--- src/rtl/uart_pkg.sv ---
// +----------------------------------------------------------------------+
// | uart_pkg: shared state encoding and line levels for the UART receiver |
// | Rev 1.0                                                               |
// +----------------------------------------------------------------------+
`default_nettype none

package uart_pkg;

  typedef enum logic [2:0] {
    IDLE  = 3'd0,
    START = 3'd1,
    DATA  = 3'd2,
    STOP  = 3'd3,
    BREAK = 3'd4
  } rx_state_t;

  localparam logic START_BIT         = 1'b0;
  localparam logic STOP_BIT          = 1'b1;
  localparam int   DATA_BITS_DEFAULT = 8;

endpackage

`default_nettype wire

--- src/rtl/sync_2ff.sv ---
// +----------------------------------------------------------------------+
// | sync_2ff: two-flop synchronizer, resets to the idle line level (1)    |
// | Rev 1.0                                                               |
// +----------------------------------------------------------------------+
`default_nettype none

module sync_2ff (
  input  logic pulse,
  input  logic reset,
  input  logic d,
  output logic q
);

  logic meta_q;

  always_ff @(posedge pulse) begin
    if (reset) begin
      meta_q <= 1'b1;
      q      <= 1'b1;
    end else begin
      meta_q <= d;
      q      <= meta_q;
    end
  end

endmodule

`default_nettype wire

--- src/rtl/uart_sipo_receiver.sv ---
// +----------------------------------------------------------------------+
// | uart_sipo_receiver: oversampled 8N1 UART receiver, midpoint sampling  |
// | Rev 1.0                                                               |
// +----------------------------------------------------------------------+
`default_nettype none

module uart_sipo_receiver
  import uart_pkg::*;
#(
  parameter int OVERSAMPLE = 16,
  parameter int DATA_BITS  = DATA_BITS_DEFAULT
) (
  input  logic                 pulse,
  input  logic                 reset,
  input  logic                 sample_en,
  input  logic                 RxIn,
  output logic [DATA_BITS-1:0] RxData,
  output logic                 RxValid,
  output logic                 FrameError,
  output logic                 Busy
);

  localparam int TW = $clog2(OVERSAMPLE);
  localparam int BW = (DATA_BITS > 1) ? $clog2(DATA_BITS) : 1;
  localparam logic [TW-1:0] MID_TICK  = TW'(OVERSAMPLE / 2 - 1);
  localparam logic [TW-1:0] LAST_TICK = TW'(OVERSAMPLE - 1);
  localparam logic [BW-1:0] LAST_BIT  = BW'(DATA_BITS - 1);

  rx_state_t            state_q, state_d;
  logic [TW-1:0]        tick_q, tick_d;
  logic [BW-1:0]        bit_q, bit_d;
  logic [DATA_BITS-1:0] shift_q, shift_d;
  logic [DATA_BITS-1:0] data_q, data_d;
  logic                 valid_q, valid_d;
  logic                 ferr_q, ferr_d;
  logic                 rx_s;

  sync_2ff u_sync (
    .pulse (pulse),
    .reset (reset),
    .d     (RxIn),
    .q     (rx_s)
  );

  always_ff @(posedge pulse) begin
    if (reset) begin
      state_q <= IDLE;
      tick_q  <= '0;
      bit_q   <= '0;
      shift_q <= '0;
      data_q  <= '0;
      valid_q <= 1'b0;
      ferr_q  <= 1'b0;
    end else begin
      state_q <= state_d;
      tick_q  <= tick_d;
      bit_q   <= bit_d;
      shift_q <= shift_d;
      data_q  <= data_d;
      valid_q <= valid_d;
      ferr_q  <= ferr_d;
    end
  end

  always_comb begin
    state_d = state_q;
    tick_d  = tick_q;
    bit_d   = bit_q;
    shift_d = shift_q;
    data_d  = data_q;
    valid_d = 1'b0;
    ferr_d  = 1'b0;
    if (sample_en) begin
      case (state_q)
        IDLE: begin
          if (rx_s == START_BIT) begin
            state_d = START;
            tick_d  = '0;
          end
        end
        START: begin
          // A start bit that is high again at its midpoint was only a glitch.
          if (tick_q == MID_TICK) begin
            tick_d  = '0;
            bit_d   = '0;
            state_d = (rx_s == START_BIT) ? DATA : IDLE;
          end else begin
            tick_d = tick_q + TW'(1);
          end
        end
        DATA: begin
          if (tick_q == LAST_TICK) begin
            shift_d[bit_q] = rx_s;
            tick_d         = '0;
            if (bit_q == LAST_BIT) begin
              state_d = STOP;
            end else begin
              bit_d = bit_q + BW'(1);
            end
          end else begin
            tick_d = tick_q + TW'(1);
          end
        end
        STOP: begin
          if (tick_q == LAST_TICK) begin
            tick_d = '0;
            if (rx_s == STOP_BIT) begin
              data_d  = shift_q;
              valid_d = 1'b1;
              state_d = IDLE;
            end else begin
              ferr_d  = 1'b1;
              state_d = BREAK;
            end
          end else begin
            tick_d = tick_q + TW'(1);
          end
        end
        BREAK: begin
          // Wait out a held-low line so it cannot masquerade as new start bits.
          if (rx_s == STOP_BIT) begin
            state_d = IDLE;
          end
        end
        default: state_d = IDLE;
      endcase
    end
  end

  always_comb begin
    Busy       = (state_q != IDLE);
    RxData     = data_q;
    RxValid    = valid_q;
    FrameError = ferr_q;
  end

endmodule

`default_nettype wire

--- config.mk ---
export PLATFORM = asap7
export DESIGN_NAME = uart_sipo_receiver
export DESIGN_NICKNAME = d
export VERILOG_FILES = /design/src/rtl/uart_pkg.sv /design/src/rtl/sync_2ff.sv /design/src/rtl/uart_sipo_receiver.sv
export SDC_FILE = /design/constraint.sdc
export NUM_CORES = 1
export LEC_CHECK = 0
export BUFFER_PORTS_ARGS = -buffer_cell BUFx2_ASAP7_75t_R
export CAP_MARGIN = 25
export CORE_MARGIN = 2
export CORE_UTILIZATION = 40
export CORNER = WC
export DETAILED_ROUTE_END_ITERATION = 12
export GPL_ROUTABILITY_DRIVEN = 0
export PLACE_DENSITY = 0.6
export SYNTH_ARGS = -nofsm -noshare
export SYNTH_HDL_FRONTEND = slang
export SYNTH_HIERARCHICAL = 1
export SYNTH_MINIMUM_KEEP_SIZE = 0
export SYNTH_SLANG_ARGS = --single-unit
export TNS_END_PERCENT = 30
--- constraint.sdc ---
# times in ps, capacitances in fF
create_clock -name pulse -period 870 [get_ports pulse]
set_input_delay 130.5 -clock pulse [delete_from_list [all_inputs] [get_ports pulse]]
set_output_delay 130.5 -clock pulse [all_outputs]
set_load 2 [all_outputs]
==> impl_metrics.ini, run 1 <==
[timing]
finalHoldViolCount = 0
fmax_mhz = 2130
slew_headroom_pct = 32.3
min_period_ps = 469
rsz0062_at_grt = false
tns_ps = 0
worst_pin_slew_ps = 217
period_share_pct = 53.9
slew_violations = 0
setup_viol = 0
finClkSkew_ps = 8.34

[grt]
overflow = 0
grt_max_degree = 25
grt_pass1_wl_microns = 646
grt_pass1_vias = 1401
gr-usage-all-layers_pct = 3.58

[run_status]
status = completed

[drt]
via_count = 1515
first_pass_iters = 4
drtAntennaViolNets = 0
vias_per_cell = 6.31
drt_iter0_drc = 54
drc = 0
wl_per_cell_microns = 1.60
drt-total-wl_microns = 384

[worst_setup_path]
crit_path_start_kind = flop
arrival_ps = 339
cp_max_fo = 9
rr_worst_depth = 5
required_ps = 740
cp_slowest_cell = DFFHQNx1
crit_path_end_kind = primary output
r2r-end = bit_q[1]
r2r-start = tick_q[0]
ff2ff_setup_slack_ps = 401
max_stage_delay_ps = 125
path_class = reg2out
worstPathCellList = AND3x1 > INVx1 > BUFx2

[min_path]
hold_end = u_sync/q
hold_class = reg2reg
worstHoldPathCells = 1
min_from = u_sync/meta_q

[final_layout]
drive_above_1_share_pct = 34.2
syn_to_final_growth_pct = 2.18
nNetsFinal = 187
diodes = 0
utilization_pct = 42.4
nFillCells = 323

[synth]
synth_fp_nets = 197
synth_flop_cell = DFFHQNx1
yosys_warnings = 33
netlist.area_leader.share_pct = 36.4
synth.ff_latch_count = 30
synth_area_leader_cell = DFFHQNx1
netlist-cell-type-count = 34
syn_area_sq_um = 24.1
synth_area_leaders = DFFHQNx1, OA211x2, NAND2x1, BUFx2, OR4x1
async_reset_ff_share_pct = 0
synth_area_per_cell_sq_um = 0.125
seq_area_frac_synth_pct = 36.4
postSynthCellCount = 193

[power]
power_density_nw_per_um2 = 2690
peakVddDrop_mv = 0.561
leakage_nw = 309

[clock_network]
cts_tree = done
clockRootBuffer = BUFx2
ctsHtreeMaxLevel = 2
clk_latency_ps = 77
hold_buffers = 0
cts_resized = 0
clkTransAtPathRegs_ps = 45
cts_buffer_depth = 2
post-cts-setup-buffers = 0
clock_sinks = 30
cts_buffers = 5

[flow_run]
drv_cap = 0

[floorplanning]
die-height_microns = 11.8
io_pins = 15
dieArea_sq_um = 138
core_area_sq_um = 58.0
start_util_pct = 41.5
rows = 28
die_w_microns = 11.8

[place]
hpwl_microns = 276
port_buffers = 14
## layout make-up
class	instances	area, sq um	area share, %
tap	56	1.63	6.64
clock buffer	6	0.481	1.96
clock inverter	2	0.146	0.593
inverter	26	1.15	4.69
multi-input combinational	106	11.4	46.4
timing repair buffer	14	1.02	4.15
sequential	30	8.75	35.6
## power by group
group	total (mW)	switching (mW)	internal [mW]
combinational	0.0121	0.00679	0.00509
sequential	0.0355	0.00193	0.0335
clock	0.0186	0.0116	0.00698
total	0.0662	0.0203	0.0456
## flip-flops by register name (all words and copies together), names as in the netlist
register	flops
RxData	8
shift_q	8
tick_q	4
bit_q	3
state_q	3
FrameError	1
RxValid	1
u_sync/meta_q	1
u_sync/q	1
## worst max-delay path, delay by kind of cell, from the launching register on
| kind | cells | cell delay [ps] |
|---|---|---|
| AND/OR/NAND/NOR | 1 | 70 |
| buffers and inverters | 2 | 68 |
| flip-flops | 1 | 125 |
## worst max-delay path by stage
stage                    start         end
finish              state_q[1]        Busy
global route        state_q[1]        Busy
CTS                 state_q[1]        Busy
detailed placement   tick_q[0]  shift_q[3]
global placement     sample_en  shift_q[3]
floorplan            tick_q[0]  shift_q[2]
## stage by stage
stage	cells	worst slack, ps	hold slack, ps	power (mW)	cell area (sq um)
floorplan	193	404	73.3	0.0483	24.1
global placement	232	409	74.5	0.0486	24.0
detailed placement	232	408	75.2	0.0489	24.0
CTS	240	399	74.8	0.0665	24.6
global route	240	386	77.1	0.0685	24.6
finish	240	401	74.1	0.0662	24.6
## cell families after synthesis
family | share of synthesized area (%)
buf+inv | 16.2
xor+xnor | 0.667
flops | 36.4
compound gates | 19.7
simple gates | 27.0
## routing by layer
layer,global-route usage [%],wire (microns),vias to the layer above
M2,7.96,164,812
M5,1.22,13,0
M4,1.63,23,15
M1,-,-,627
M7,0,0,-
M6,0,0,0
M3,6.68,182,61
## layout by cell type, fill, tap and decap left out
master / instances
AOI211x1: 2
AND3x1: 5
OR4x2: 2
NOR3x1: 2
AND4x1: 1
AOI22x1: 1
BUFx2: 19
NOR2x2: 1
OAI22x1: 1
NAND2x1: 21
OR5x1: 1
INVx1: 25
AOI21x1: 1
OAI21x1: 3
AND5x1: 2
OR3x1: 7
OA211x2: 22
OR5x2: 2
BUFx4f: 1
NAND2x2: 1
DFFHQNx1: 30
INVx2: 1
OR2x4: 1
INVx3: 2
AND4x2: 1
OR2x2: 3
XNOR2x2: 1
NOR2x1: 3
OR4x1: 11
OR2x6: 1
OA21x2: 4
AO21x1: 5
OA31x2: 1
## synthesized netlist by cell type, drive strengths merged (4+ instances only)
master,n
DFFHQN,30
NOR2,4
OR3,7
AO21,5
AND3,5
BUF,31
OR4,13
OA211,22
INV,26
OR2,5
NAND2,22
OA21,4
Power figures use the tool's default switching activity.
==> inputs of run 2 (changes only) <==
--- a/config.mk
+++ b/config.mk
@@ -12,7 +12,7 @@
 export CORNER = WC
 export DETAILED_ROUTE_END_ITERATION = 12
 export GPL_ROUTABILITY_DRIVEN = 0
-export PLACE_DENSITY = 0.6
+export PLACE_DENSITY = 0.62
 export SYNTH_ARGS = -nofsm -noshare
 export SYNTH_HDL_FRONTEND = slang
 export SYNTH_HIERARCHICAL = 1
==> constraint.sdc (replaced) <==
# times in ps, capacitances in fF
create_clock -name pulse -period 425 [get_ports pulse]
set_input_delay 63.75 -clock pulse [delete_from_list [all_inputs] [get_ports pulse]]
set_output_delay 63.75 -clock pulse [all_outputs]
set_load 2 [all_outputs]
==> impl_metrics.ini, run 2 (synthesized netlist as in run 1, its figures left out) <==
[run_status]
status = complete, but fails checks
failed_checks = setup timing

[worst_setup_path]
path_class = reg2reg
required_ps = 478
arrival_ps = 483
crit_path_end_kind = flop
r2r-start = tick_q[3]
startpoint = tick_q[3]
crit_path_start_kind = flop
rr_worst_depth = 5
cp_max_fo = 8

[drt]
vias_per_cell = 6.17
drc = 0
wl_m4_microns = 29
first_pass_iters = 2
wl_per_cell_microns = 1.53
dr.max_layer_used = M5
m3_wirelength_microns = 181
via_count = 1562
drt-total-wl_microns = 386
drtAntennaViolNets = 0
drt_iter0_drc = 42
wl_m2_microns = 162

[floorplanning]
io_pins = 15
dieArea_sq_um = 138
rows = 28
die-height_microns = 11.8
start_util_pct = 41.5
die_w_microns = 11.8
core_area_sq_um = 58.0

[timing]
period_share_pct = 101
fmax_mhz = 2330
slew_violations = 0
setup_slack_ps = -4.39
setup_viol = 2
min_period_ps = 429
rsz0062_at_grt = true
slew_headroom_pct = 66.3
timing.hold.ws_ps = 27.1
finClkSkew_ps = 6.66
tns_ps = -5.27
finalHoldViolCount = 0
worst_pin_slew_ps = 108

[place]
hpwl_microns = 293
dpl_cell_area_sq_um = 25.0
dp_slack_ps = 1.27
port_buffers = 14

[min_path]
worstHoldPathCells = 2
min_from = RxIn
hold_class = in2reg

[flow_run]
drv_cap = 0

[grt]
gr-usage-all-layers_pct = 3.57
grt_pass1_vias = 1438
overflow = 0
grt_max_degree = 18
grt_pass1_wl_microns = 644

[clock_network]
cts_buffers = 5
ctsHtreeMaxLevel = 2
clk_latency_ps = 74
hold_buffers = 0
cts_tree = done
cts_buffer_depth = 2
post-cts-setup-buffers = 0
clkTransAtPathRegs_ps = 41
clockRootBuffer = BUFx2
clock_sinks = 30

[final_layout]
diodes = 0
final_cell_mix = BUFx2, DFFHQNx1, INVx1
syn_to_final_growth_pct = 7.09
multi_input_area_sq_um = 11.4
nNetsFinal = 201
regArea_sq_um = 8.75
final_common_cell = BUFx2
utilization_pct = 44.4
nFillCells = 294
postLayoutCellArea_sq_um = 25.8
drive_above_1_share_pct = 38.6

[power]
seq_power_share_pct = 48.9
p_int_mw = 0.105
switchingPower_mw = 0.0395
leakage_nw = 333
comb_power_share_pct = 19.4
peakVddDrop_mv = 1.16
p_clk_share_pct = 31.7
power_density_nw_per_um2 = 5620
switching_share_pct = 27.3
## run 2: layout make-up
type / instances / area share (%)
Sequential cell: 30 / 34.0
Inverter: 26 / 4.47
Tap cell: 56 / 6.34
Timing Repair Buffer: 28 / 7.98
Clock buffer: 7 / 3.00
Multi-Input combinational cell: 106 / 44.3
## run 2: power groups by stage
stage / clock network, mW / logic [mW] / registers (mW)
floorplan: 0 / 0.0264 / 0.0722
global placement: 0 / 0.0275 / 0.0735
detailed placement: 0 / 0.0279 / 0.0735
CTS: 0.0469 / 0.0280 / 0.0707
global route: 0.0492 / 0.0298 / 0.0708
finish: 0.0459 / 0.0281 / 0.0707
## run 2: what timing repair did
action,CTS,global route
pin swaps,0,3
cloned,0,0
setup endpoints to repair,2,7
resized for setup,0,1
## run 2: critical path, cell delays in order, from the launching register on
cell and delay, ps:
DFFHQNx1 90, OR4x1 75, OR5x1 107, OR4x1 76, NAND2x1 20, OA211x2 42
## run 2: worst paths after layout
check,to,slack [ps]
min,u_sync/meta_q,27
max,shift_q[7],-4
min reg2reg,u_sync/q,75
max reg2reg,shift_q[7],-4
## run 2: metal layers
| layer | up-vias | GRT usage [%] |
|---|---|---|
| M6 | 0 | 0 |
| M2 | 825 | 7.84 |
| M7 | - | 0 |
| M4 | 17 | 1.48 |
| M1 | 654 | - |
| M3 | 66 | 6.54 |
| M5 | 0 | 1.64 |
## run 2: per-stage QoR
stage               cells  power (mW)
global route          253       0.150
floorplan             193      0.0985
global placement      246       0.101
finish                253       0.145
CTS                   253       0.146
detailed placement    246       0.101
==> inputs of run 3 (changes only) <==
--- a/config.mk
+++ b/config.mk
@@ -5,6 +5,7 @@
 export SDC_FILE = /design/constraint.sdc
 export NUM_CORES = 1
 export LEC_CHECK = 0
+export ABC_AREA = 1
 export BUFFER_PORTS_ARGS = -buffer_cell BUFx2_ASAP7_75t_R
 export CAP_MARGIN = 25
 export CORE_MARGIN = 2
==> impl_metrics.ini, run 3 <==
[floorplanning]
core_area_sq_um = 62.2
start_util_pct = 41.4
die-height_microns = 12.0
rows = 29
io_pins = 15
dieArea_sq_um = 144
die_w_microns = 12.0

[synth]
async_reset_ff_share_pct = 0
netlist.area_leader.share_pct = 34.0
synth_area_per_cell_sq_um = 0.122
synth_most_common_cell = INVx1
synth.ff_latch_count = 30
syn_area_sq_um = 25.7
yosys_warnings = 33
synth_area_leaders = DFFHQNx1, AOI21x1, INVx1, NOR2x1, OAI21x1
synth_common_cells = INVx1, DFFHQNx1, AOI21x1
synth_fp_nets = 214
netlist-cell-type-count = 24
seq_area_frac_synth_pct = 34.0
synth_flop_cell = DFFHQNx1
synth_area_leader_cell = DFFHQNx1
postSynthCellCount = 210

[final_layout]
syn_to_final_growth_pct = 10.8
multi_input_area_sq_um = 14.2
final_cell_mix = INVx1, DFFHQNx1, AOI21x1
nFillCells = 323
final_common_cell = INVx1
postLayoutCellArea_sq_um = 28.5
stdcell_count = 286
regArea_sq_um = 8.76
drive_above_1_share_pct = 28.9
nNetsFinal = 232
diodes = 0

[place]
dpl_cell_area_sq_um = 27.9
dp_slack_ps = 31.4
dp.cells = 279
hpwl_microns = 291
port_buffers = 14

[power]
leakage_nw = 371
power_density_nw_per_um2 = 4040
p_total_mw = 0.115
peakVddDrop_mv = 0.837

[grt]
gr-usage-all-layers_pct = 3.30
grt_max_degree = 18
grt_pass1_vias = 1454
overflow = 0
grt_pass1_wl_microns = 644

[flow_run]
drv_cap = 0

[timing]
rsz0062_at_grt = false
min_period_ps = 398
setup_slack_ps = 26.8
worst_pin_slew_ps = 125
finClkSkew_ps = 6.49
finalHoldViolCount = 0
setup_viol = 0
slew_headroom_pct = 61.0
fmax_mhz = 2510
period_share_pct = 93.7
slew_violations = 0
tns_ps = 0

[clock_network]
clk_latency_ps = 73
clockRootBuffer = BUFx2
clkTransAtPathRegs_ps = 41
post-cts-setup-buffers = 0
cts_buffer_depth = 2
ctsHtreeMaxLevel = 2
cts_tree = done
clock_sinks = 30
cts_buffers = 5

[worst_setup_path]
endpoint = Busy
path_class = reg2out
crit_path_start_kind = flop
rr_worst_depth = 7
arrival_ps = 334
cp_max_fo = 7
r2r-start = state_q[0]
ff2ff_setup_slack_ps = 33
startpoint = state_q[1]
crit_path_end_kind = primary output
required_ps = 361
r2r-end = bit_q[0]

[min_path]
worstHoldPathCells = 3
hold_class = in2reg

[drt]
drt_iter0_drc = 17
via_count = 1516
wl_per_cell_microns = 1.27
vias_per_cell = 5.30
drt-total-wl_microns = 363
drc = 0
first_pass_iters = 2
drtAntennaViolNets = 0

[run_status]
status = completed
## run 3: cell count changes after synthesis, sizes merged, moves of 8 or more
cell	delta
BUF	-25
OA211	-22
AOI21	+21
NOR2	+18
INV	+17
OR4	-13
AND2	+12
OAI21	+8
## run 3: cell families after synthesis
| group | count (synthesis) | synth area share (%) |
|---|---|---|
| and+or+nand+nor | 78 | 33.1 |
| DFF | 30 | 34.0 |
| buffers and inverters | 49 | 10.6 |
| AOI/OAI and AO/OA | 53 | 22.3 |
## run 3: power breakdown
part / leakage [nW] / switching (mW) / total (mW) / internal (mW)
clock network: 7.66 / 0.0217 / 0.0352 / 0.0135
registers: 77.4 / 0.000839 / 0.0671 / 0.0662
logic: 286 / 0.00819 / 0.0127 / 0.00425
## run 3: area by class of cell
class / instances / share of cell area [%]
multi-input cells: 131 / 50.0
flip-flops and latches: 30 / 30.8
inverters: 43 / 6.96
well taps: 58 / 5.94
repair buffers: 17 / 4.40
clock buffers: 6 / 1.69
clock inverters: 1 / 0.256
## run 3: worst min path at each step
| stage | start | end | slack (ps) |
|---|---|---|---|
| 6_report | RxIn | u_sync/meta_q | 14 |
| 5_1_grt | RxIn | u_sync/meta_q | 7 |
| 4_1_cts | RxIn | u_sync/meta_q | 11 |
| 3_5_place_dp | u_sync/meta_q | u_sync/q | 76 |
| 3_3_place_gp | u_sync/meta_q | u_sync/q | 75 |
| 2_1_floorplan | RxIn | u_sync/meta_q | 70 |
## run 3: through the flow
step | utilization [%] | hold WS (ps)
floorplan | - | 70.4
global placement | 44.9 | 75.0
detailed placement | 44.9 | 76.5
CTS | 45.8 | 10.7
global route | 45.8 | 6.72
finish | 45.8 | 13.9
## run 3: timing repair
item                                    4_1_cts  5_1_grt
endpoints found under the setup margin        0        1
resized for setup                             0        1
hold endpoints to repair                      0        0
hold buffers                                  0        0
## run 3: worst max-delay path, stage by stage (launching register included)
cell and delay [ps]:
DFFHQNx2 131, INVx2 46, NOR2x1 35, INVx1 17
BUFx2 32
## run 3: layer usage
metal  part of all wire (%)  vias to the layer above  routed length [microns]  GRT usage, %
M4                      4.4                       14                       16          1.11
M6                        0                        0                        0             0
M5                      3.3                        0                       12          1.52
M3                       44                       41                      159          5.84
M2                       48                      772                      175          7.71
M7                        0                        -                        0             0
M1                        -                      689                        -             -
